## src/rtl/i2c_pkg.sv

```systemverilog
// Shared types and bus-level constants for the I2C target (and the matching master).
package i2c_pkg;

  typedef enum logic [2:0] {
    IDLE,
    ADDR,
    ADDR_ACK,
    WR_DATA,
    WR_ACK,
    RD_DATA,
    RD_ACK,
    WAIT_STOP
  } i2c_tgt_state_e;

  localparam logic I2C_ACK  = 1'b0;
  localparam logic I2C_NACK = 1'b1;
  localparam logic I2C_READ = 1'b1;

endpackage

```

## src/rtl/i2c_line_sync.sv

```systemverilog
// Synchronises raw SCL/SDA pads and derives edge flags plus START/STOP conditions.
module i2c_line_sync #(
  parameter int SYNC_STAGES = 2
) (
  input  logic clk,
  input  logic nrst,
  input  logic scl_i,
  input  logic sda_i,
  output logic scl,
  output logic sda,
  output logic scl_rise,
  output logic scl_fall,
  output logic start_det,
  output logic stop_det
);

  logic [SYNC_STAGES-1:0] scl_sync;
  logic [SYNC_STAGES-1:0] sda_sync;
  logic                   scl_prev;
  logic                   sda_prev;
  logic                   sda_rise;
  logic                   sda_fall;

  // Preset to 1 so a freshly reset target sees an idle bus and no false edges.
  always_ff @(posedge clk or negedge nrst) begin
    if (!nrst) begin
      scl_sync <= '1;
      sda_sync <= '1;
      scl_prev <= 1'b1;
      sda_prev <= 1'b1;
    end else begin
      scl_sync <= {scl_sync[SYNC_STAGES-2:0], scl_i};
      sda_sync <= {sda_sync[SYNC_STAGES-2:0], sda_i};
      scl_prev <= scl_sync[SYNC_STAGES-1];
      sda_prev <= sda_sync[SYNC_STAGES-1];
    end
  end

  assign scl      = scl_sync[SYNC_STAGES-1];
  assign sda      = sda_sync[SYNC_STAGES-1];
  assign scl_rise = scl & ~scl_prev;
  assign scl_fall = ~scl & scl_prev;
  assign sda_rise = sda & ~sda_prev;
  assign sda_fall = ~sda & sda_prev;

  // SCL must be stably high across both cycles; a coincident SCL edge makes it data.
  assign start_det = sda_fall & scl & scl_prev;
  assign stop_det  = sda_rise & scl & scl_prev;

endmodule

```

## src/rtl/i2c_target.sv

```systemverilog
// 7-bit address I2C target: byte receive strobes, byte transmit from user data, open-drain SDA.
module i2c_target
  import i2c_pkg::*;
#(
  parameter logic [6:0] TARGET_ADDR = 7'h42,
  parameter int         SYNC_STAGES = 2
) (
  input  logic       clk,
  input  logic       nrst,
  input  logic       scl_i,
  input  logic       sda_i,
  output logic       sda_oe,
  output logic [7:0] rx_data,
  output logic       rx_valid,
  input  logic [7:0] tx_data,
  output logic       tx_load,
  output logic       addr_hit,
  output logic       rw,
  output logic       busy
);

  i2c_tgt_state_e state;
  logic [2:0]     bit_cnt;
  logic [7:0]     shifter;
  logic [7:0]     next_byte;
  logic           ack_flag;
  logic           scl;
  logic           sda;
  logic           scl_rise;
  logic           scl_fall;
  logic           start_det;
  logic           stop_det;
  logic           bit_in;

  i2c_line_sync #(
    .SYNC_STAGES(SYNC_STAGES)
  ) u_line_sync (
    .clk       (clk),
    .nrst      (nrst),
    .scl_i     (scl_i),
    .sda_i     (sda_i),
    .scl       (scl),
    .sda       (sda),
    .scl_rise  (scl_rise),
    .scl_fall  (scl_fall),
    .start_det (start_det),
    .stop_det  (stop_det)
  );

  assign bit_in    = scl_rise & scl;
  assign next_byte = {shifter[6:0], sda};

  // ack_flag marks the second half of an ACK slot: "SDA already driven" in
  // ADDR_ACK/WR_ACK, "master acknowledged" in RD_ACK.
  always_ff @(posedge clk or negedge nrst) begin
    if (!nrst) begin
      state    <= IDLE;
      bit_cnt  <= 3'd0;
      shifter  <= 8'h00;
      ack_flag <= 1'b0;
      sda_oe   <= 1'b0;
      rx_data  <= 8'h00;
      rx_valid <= 1'b0;
      tx_load  <= 1'b0;
      addr_hit <= 1'b0;
      rw       <= 1'b0;
      busy     <= 1'b0;
    end else begin
      rx_valid <= 1'b0;
      tx_load  <= 1'b0;
      addr_hit <= 1'b0;
      if (stop_det) begin
        state  <= IDLE;
        sda_oe <= 1'b0;
        busy   <= 1'b0;
      end else if (start_det) begin
        state    <= ADDR;
        busy     <= 1'b1;
        bit_cnt  <= 3'd0;
        sda_oe   <= 1'b0;
        ack_flag <= 1'b0;
      end else begin
        case (state)
          IDLE: begin
          end

          ADDR: begin
            if (bit_in) begin
              shifter <= next_byte;
              bit_cnt <= bit_cnt + 3'd1;
              if (bit_cnt == 3'd7) begin
                if (next_byte[7:1] == TARGET_ADDR) begin
                  rw       <= next_byte[0];
                  addr_hit <= 1'b1;
                  ack_flag <= 1'b0;
                  state    <= ADDR_ACK;
                end else begin
                  state <= WAIT_STOP;
                end
              end
            end
          end

          ADDR_ACK: begin
            if (scl_fall) begin
              if (!ack_flag) begin
                sda_oe   <= 1'b1;
                ack_flag <= 1'b1;
              end else if (rw == I2C_READ) begin
                shifter <= tx_data;
                tx_load <= 1'b1;
                sda_oe  <= ~tx_data[7];
                bit_cnt <= 3'd0;
                state   <= RD_DATA;
              end else begin
                sda_oe  <= 1'b0;
                bit_cnt <= 3'd0;
                state   <= WR_DATA;
              end
            end
          end

          WR_DATA: begin
            if (bit_in) begin
              shifter <= next_byte;
              bit_cnt <= bit_cnt + 3'd1;
              if (bit_cnt == 3'd7) begin
                rx_data  <= next_byte;
                rx_valid <= 1'b1;
                ack_flag <= 1'b0;
                state    <= WR_ACK;
              end
            end
          end

          WR_ACK: begin
            if (scl_fall) begin
              if (!ack_flag) begin
                sda_oe   <= 1'b1;
                ack_flag <= 1'b1;
              end else begin
                sda_oe  <= 1'b0;
                bit_cnt <= 3'd0;
                state   <= WR_DATA;
              end
            end
          end

          // MSB is already on the bus on entry; each fall advances one bit.
          RD_DATA: begin
            if (scl_fall) begin
              if (bit_cnt == 3'd7) begin
                sda_oe   <= 1'b0;
                ack_flag <= 1'b0;
                state    <= RD_ACK;
              end else begin
                sda_oe  <= ~shifter[6];
                shifter <= {shifter[6:0], 1'b0};
                bit_cnt <= bit_cnt + 3'd1;
              end
            end
          end

          RD_ACK: begin
            if (bit_in) begin
              if (sda == I2C_NACK) begin
                state <= WAIT_STOP;
              end else if (sda == I2C_ACK) begin
                ack_flag <= 1'b1;
              end
            end else if (scl_fall && ack_flag) begin
              shifter  <= tx_data;
              tx_load  <= 1'b1;
              sda_oe   <= ~tx_data[7];
              bit_cnt  <= 3'd0;
              ack_flag <= 1'b0;
              state    <= RD_DATA;
            end
          end

          WAIT_STOP: begin
            sda_oe <= 1'b0;
          end

          default: begin
            state  <= IDLE;
            sda_oe <= 1'b0;
          end
        endcase
      end
    end
  end

endmodule
```

## config.mk

```make
export PLATFORM = asap7
export DESIGN_NAME = i2c_target
export DESIGN_NICKNAME = d
export VERILOG_FILES = /design/src/rtl/i2c_pkg.sv /design/src/rtl/i2c_line_sync.sv /design/src/rtl/i2c_target.sv
export SDC_FILE = /design/constraint.sdc
export NUM_CORES = 1
export LEC_CHECK = 0
export BUFFER_PORTS_ARGS = -buffer_cell BUFx2_ASAP7_75t_R
export CORE_MARGIN = 1
export CORE_UTILIZATION = 55
export CORNER = BC
export CTS_BUF_LIST = BUFx16f_ASAP7_75t_R
export DETAILED_ROUTE_END_ITERATION = 8
export PLACE_DENSITY_LB_ADDON = 0.12
export SKIP_LAST_GASP = 1
export SYNTH_ARGS = -nofsm -noshare
export SYNTH_HDL_FRONTEND = slang
export SYNTH_SLANG_ARGS = --single-unit
```

## constraint.sdc

```tcl
# times in ps, capacitances in fF
create_clock -name clk -period 220 [get_ports clk]
set_input_delay 44 -clock clk [delete_from_list [all_inputs] [get_ports clk]]
set_output_delay 44 -clock clk [all_outputs]
set_load 5 [all_outputs]
```

==> metrics.txt, run 1 <==
CTS tree built; register area share after synthesis 41.35%; CTS Buf Count 5; Max Root-Sink Buffers 2; Synth-to-Final Area Change 25.26%; CP max-delay cell DFFASRHQNx1; max_slew headroom 62.62%; share of cells above drive strength 1 38.16%; Die X 9.528 um; CP required 237 ps; Synth cell types 39; die area 90.78 um2; post-CTS sizing 0; Ys Warns 1; Post-synth ARST share 100.0%; clk root buf BUFx16f; clock sinks 34; Max VDD drop 9.024 mV; Final Critical Period 218.4 ps; top sig layer M5; WL M2 229 um; diode count 0; Synth top area share 41.35%; number of I/O pins 26; RD Place Congestion 0.5970; Wirelength per Cell 1.807 um; DR pass1 iterations 4; crit path cell chain BUFx3 > XOR2x2 > NAND3x1 > OA31x2 > AND4x2 > OR3x1 > OA21x2; dpl ws 3.561 ps; CP Launch Type flop; Placeable Area 54.33 um2; syn_area_per_cell 0.1379 um2; Setup Skew 1.722 ps; starting density of the core 57.38%; Final ANT Viol Nets 0; outcome finished, final reports clean; port bufs 25; top post-synthesis cells by area DFFASRHQNx1, OA21x2, NAND2x1; power density cells 38,230 nW/um2; Final Hold Viols 0; M3 wire length 329 um; Mapped Cells 226; DRT iter0 DRCs 58; most frequent cell after synthesis DFFASRHQNx1; Pwr Total 0.001493 W; later-pin clock latency in the skew report 32 ps; Tightest Pin Transition 119.6 ps; Via Count 2,453; Synth Register Bits 34; worst setup margin 1.590 ps; period utilisation layout 99.28%; die height 9.528 um; Hold Worst Slack 11.66 ps; vias in the first global route 2,182; number of H-tree levels 2; Synth Flop Type DFFASRHQNx1; Total Wirelength 647 um; RSZ-0062 raised after global routing yes; vias per inst 6.852; CTS clk-pin slew, worst paths 8 ps; max-slew violation count 0; first-pass GRT wire length 1.050 mm; hpwl dp 486.5 um; Total Routing Usage GR 9.274%; Hold WC Path Type primary input to flop; M4 WL 69 um; final setup vio count 0; site row count 27; critical path's largest stage delay 60 ps; Post-route DRC 0; Critical Path End Type flop; largest net degree at the start of global routing 35; Lkg Pwr 20.73 nW; Yosys top cell by area DFFASRHQNx1; Crit Path Class flop to flop; top post-synthesis cells by count DFFASRHQNx1, INVx1, OA21x2; Worst Path Max Fanout 6; Nets 315; CP arrival 236 ps; Syn Std Cell Area 31.17 um2; total gr overflow 0; fmax 4579 MHz; Max Cap Violations 0
cell usage in the layout, fill, tap and decap left out, drive strengths merged:
cell,Yosys,layout
OA33,1,1
AO21,16,16
NOR2,14,14
OA31,2,2
OR3,9,9
OA222,1,1
AND2,5,5
OA22,2,2
OR5,1,1
OAI21,6,6
OR2,4,4
TIEHI,1,34
AND4,5,5
AND3,15,15
OR4,3,3
BUF,13,55
AOI21,7,7
AO221,1,1
AO31,1,1
AOI211,3,3
NAND2,18,18
OA21,20,20
AO32,5,5
XOR2,1,1
DFFASRHQN,34,34
NAND3,1,1
NOR3,1,1
INV,28,31
OA211,8,8
what timing repair did:
item | CTS | global route
hold buffers | 0 | 0
setup buffers | 0 | 4
endpoints found under the setup margin | 0 | 6
power breakdown:
part / total, W / switching (W) / internal [W]
registers: 0.000349 / 0.0000711 / 0.000278
logic: 0.000825 / 0.000418 / 0.000406
clock network: 0.000318 / 0.000106 / 0.000212
total: 0.00149 / 0.000596 / 0.000897
stage by stage:
stage / instance area [um2] / setup TNS [ps] / cells / utilization (%)
after floorplan: 32.62 / 0 / 259 / -
after global placement: 36.83 / 0 / 346 / 67.79
after detailed placement: 36.83 / 0 / 346 / 67.79
after CTS: 38.64 / 0 / 354 / 71.12
after global routing: 39.05 / -1.771 / 358 / 71.87
final: 39.05 / 0 / 358 / 71.87
final cells by class:
cell class	count	area (um2)
Sequential cell	34	12.89
Clock buffer	5	1.604
Fill cell	281	15.28
Tap cell	54	1.575
Clock inverter	3	0.2041
Inverter	28	1.429
Multi-Input combinational cell	150	15.67
Tie cell	34	1.487
Timing Repair Buffer	50	4.184
logic make-up after synthesis:
kind of cell           share of synthesized area [%]
flip-flops                                     41.35
buffers and inverters                          8.232
AND/OR/NAND/NOR                                22.73
AO/OA/AOI/OAI                                  27.03
XOR/XNOR                                      0.5145
other                                         0.1403
per-layer routing:
metal	up-vias	GRT usage (%)
M6	0	0
M1	907	-
M7	-	0
M2	1328	21.14
M4	21	3.215
M3	197	18.28
M5	0	2.735
critical path: cells and delay by family, from the launching register on:
kind	cells	cell delay (ps)
buffers and inverters	1	22
and+or+nand+nor	3	58
xor gates and xnor gates	1	22
AOI/OAI and AO/OA	2	39
DFF	1	60
flip-flops by register name (all words and copies together), names as in the netlist:
register	cells
rw	1
rx_data	8
state	3
rx_valid	1
busy	1
sda_oe	1
bit_cnt	3
ack_flag	1
u_line_sync.scl_prev	1
u_line_sync.scl_sync	2
tx_load	1
addr_hit	1
u_line_sync.sda_sync	2
shifter	7
u_line_sync.sda_prev	1
worst paths after layout:
check | slack, ps | cells past startpoint | endpoint | startpoint
max | 2 | 7 | state[1]$_DFFE_PN0P_ | state[2]$_DFFE_PN0P_
max reg2reg | 2 | 7 | state[1]$_DFFE_PN0P_ | state[2]$_DFFE_PN0P_
max in group asynchronous | 135 | 1 | u_line_sync.scl_prev$_DFF_PN1_ | nrst
min reg2reg | 32 | 1 | u_line_sync.sda_sync[1]$_DFF_PN1_ | u_line_sync.sda_sync[0]$_DFF_PN1_
min | 12 | 1 | u_line_sync.sda_sync[0]$_DFF_PN1_ | sda_i
min in group asynchronous | 33 | 1 | rx_valid$_DFF_PN0_ | nrst
(Power assumes the default switching activity.)
==> run 2, diff against run 1 <==
--- a/config.mk
+++ b/config.mk
@@ -7,7 +7,7 @@
 export LEC_CHECK = 0
 export BUFFER_PORTS_ARGS = -buffer_cell BUFx2_ASAP7_75t_R
 export CORE_MARGIN = 1
-export CORE_UTILIZATION = 55
+export CORE_UTILIZATION = 59
 export CORNER = BC
 export CTS_BUF_LIST = BUFx16f_ASAP7_75t_R
 export DETAILED_ROUTE_END_ITERATION = 8
==> run 2 against run 1 <==
  * Die area is 5.4% lower
  * Clock-buffer cell count stayed put
  * Critical path depth stayed put
==> metrics.txt, run 2 (synthesized netlist as in run 1, its figures left out) <==
Tightest Pin Transition 112.3 ps (-7.364 ps); setup bufs post-CTS 0 (unchanged); Post-DP Area 36.39 um2 (-1.2%); Max Root-Sink Buffers 2 (unchanged); WHS Endpoint u_line_sync.sda_sync[0]$_DFF_PN1_; worst reg2reg path startpoint u_line_sync.scl_prev$_DFF_PN1_; M3 wire length 300 um (-8.8%); Post-route DRC 0 (unchanged); Non-Filler Instances 348 (-2.8%); DR pass1 iterations 4 (unchanged); Final ANT Viol Nets 0 (unchanged); Reg with most FFs rx_data; largest net degree at the start of global routing 35 (unchanged); Max Cap Violations 0 (unchanged); number of H-tree levels 2 (unchanged); share of cells above drive strength 1 36.15% (-2.0 points); CTS Buf Count 5 (unchanged); port bufs 25 (unchanged); hold path depth 1 (unchanged); power density cells 37,570 nW/um2 (-1.7%); DRT iter0 DRCs 53 (-8.6%); filler cell count 267 (-5.0%); outcome finished, final reports clean; hold_sp sda_i; max-slew violation count 0 (unchanged); final setup vio count 0 (unchanged); site row count 26 (-3.7%); number of I/O pins 26 (unchanged); Synth-to-Final Area Change 22.87%; r2r setup slk 5 ps (+3 ps); Placeable Area 50.80 um2 (-6.5%); CP Launch Type flop; later-pin clock latency in the skew report 32 ps (about the same); CTS Hold Bufs 0 (unchanged); M4 WL 67 um (-2.9%); critical path startpoint u_line_sync.scl_prev$_DFF_PN1_; WL M2 213 um (-7.0%); diode count 0 (unchanged); Crit Path Class flop to flop; total gr overflow 0 (unchanged); vias in the first global route 2,022 (-7.3%); Via Count 2,357 (-3.9%); first-pass GRT wire length 969 um (-7.7%); Max VDD drop 11.14 mV (+23%); vias per inst 6.773 (-1.2%); Total Routing Usage GR 8.718% (-0.56 points); Setup Skew 2.312 ps (+0.5900 ps); clk root buf BUFx16f; fmax 4647 MHz (+1.5%); Lkg Pwr 20.15 nW (-2.8%); Die X 9.268 um (-2.7%); TNS Setup 0 ps (unchanged); period utilisation layout 97.81% (-1.5 points); most frequent cells in the layout DFFASRHQNx1, TIEHIx1, BUFx2; Final Hold Viols 0 (unchanged); Pwr Total 0.001439 W (-3.6%); Wirelength per Cell 1.718 um (-4.9%); die height 9.268 um (-2.7%); final std cell area, no fill 38.30 um2 (-1.9%); max reg flops 8 (unchanged); largest registers rx_data: 8 flops, shifter: 7 flops; placed cells 339 (-2.0%); max_slew headroom 64.92% (+2.3 points); starting density of the core 61.37% (+4.0 points); Total Wirelength 598 um (-7.6%); clock sinks 34 (unchanged); Final Critical Period 215.2 ps (-3.226 ps); CP required 245 ps (+8 ps); RD Place Congestion 0.5339 (-11%); Worst Path Max Fanout 8 (+2); Nets 307 (-2.5%); RSZ-0062 raised after global routing no; worst r2r dst shifter[4]$_DFFE_PN0P_; die area 85.90 um2 (-5.4%); CTS tree built; top sig layer M5; Critical Path End Type flop; hpwl dp 445.7 um (-8.4%); Worst R2R Path Depth 7 (unchanged); Hold WC Path Type primary input to flop; CTS clk-pin slew, worst paths 8 ps (about the same); post-CTS sizing 0 (unchanged); CP arrival 240 ps (+5 ps)
[run 2: layout make-up]
| cell class | instances | area, um2 | area share (%) |
|---|---|---|---|
| tie cells | 34 | 1.487 | 3.883 |
| clock buffers | 5 | 1.604 | 4.187 |
| well taps | 52 | 1.516 | 3.959 |
| repair buffers | 42 | 3.543 | 9.250 |
| clock inverters | 3 | 0.1604 | 0.4187 |
| flip-flops and latches | 34 | 12.89 | 33.65 |
| multi-input cells | 150 | 15.67 | 40.92 |
| inverters | 28 | 1.429 | 3.730 |
[run 2: worst max path at each step]
stage	endpoint	slack (ps)	cells past startpoint
after CTS	shifter[3]$_DFFE_PN0P_	4	6
after floorplan	shifter[0]$_DFFE_PN0P_	10	6
after global placement	shifter[3]$_DFFE_PN0P_	8	6
final	shifter[4]$_DFFE_PN0P_	5	7
after global routing	shifter[3]$_DFFE_PN0P_	2	6
after detailed placement	shifter[3]$_DFFE_PN0P_	6	6
[run 2: critical path: stages, from the launching register on]
cell and delay [ps]:
DFFASRHQNx1 62, NOR2x1 19, AND3x1 18, OR2x2 22, OR4x2 43, NOR2x2 10, BUFx3 20, AOI21x1 10
[run 2: per-layer routing]
layer	global-route usage, %	vias to the layer above
M4	2.408	18
M6	0	0
M5	2.022	0
M3	17.14	171
M1	-	891
M7	0	-
M2	21.00	1277
[run 2: where the power goes]
part / leakage [nW] / switching [W] / total, W / internal, W
clock network: 1.71 / 0.000101 / 0.000312 / 0.000210
registers: 3.80 / 0.0000663 / 0.000345 / 0.000278
logic: 14.6 / 0.000410 / 0.000783 / 0.000372
total: 20.2 / 0.000578 / 0.00144 / 0.000861
[run 2: through the flow]
stage	hold slack, ps	utilization [%]	worst slack [ps]
floorplan	18.21	-	10.06
global placement	31.45	71.64	8.086
detailed placement	32.04	71.64	5.828
CTS	11.99	75.11	4.139
global route	10.07	75.40	1.939
finish	11.42	75.40	4.816
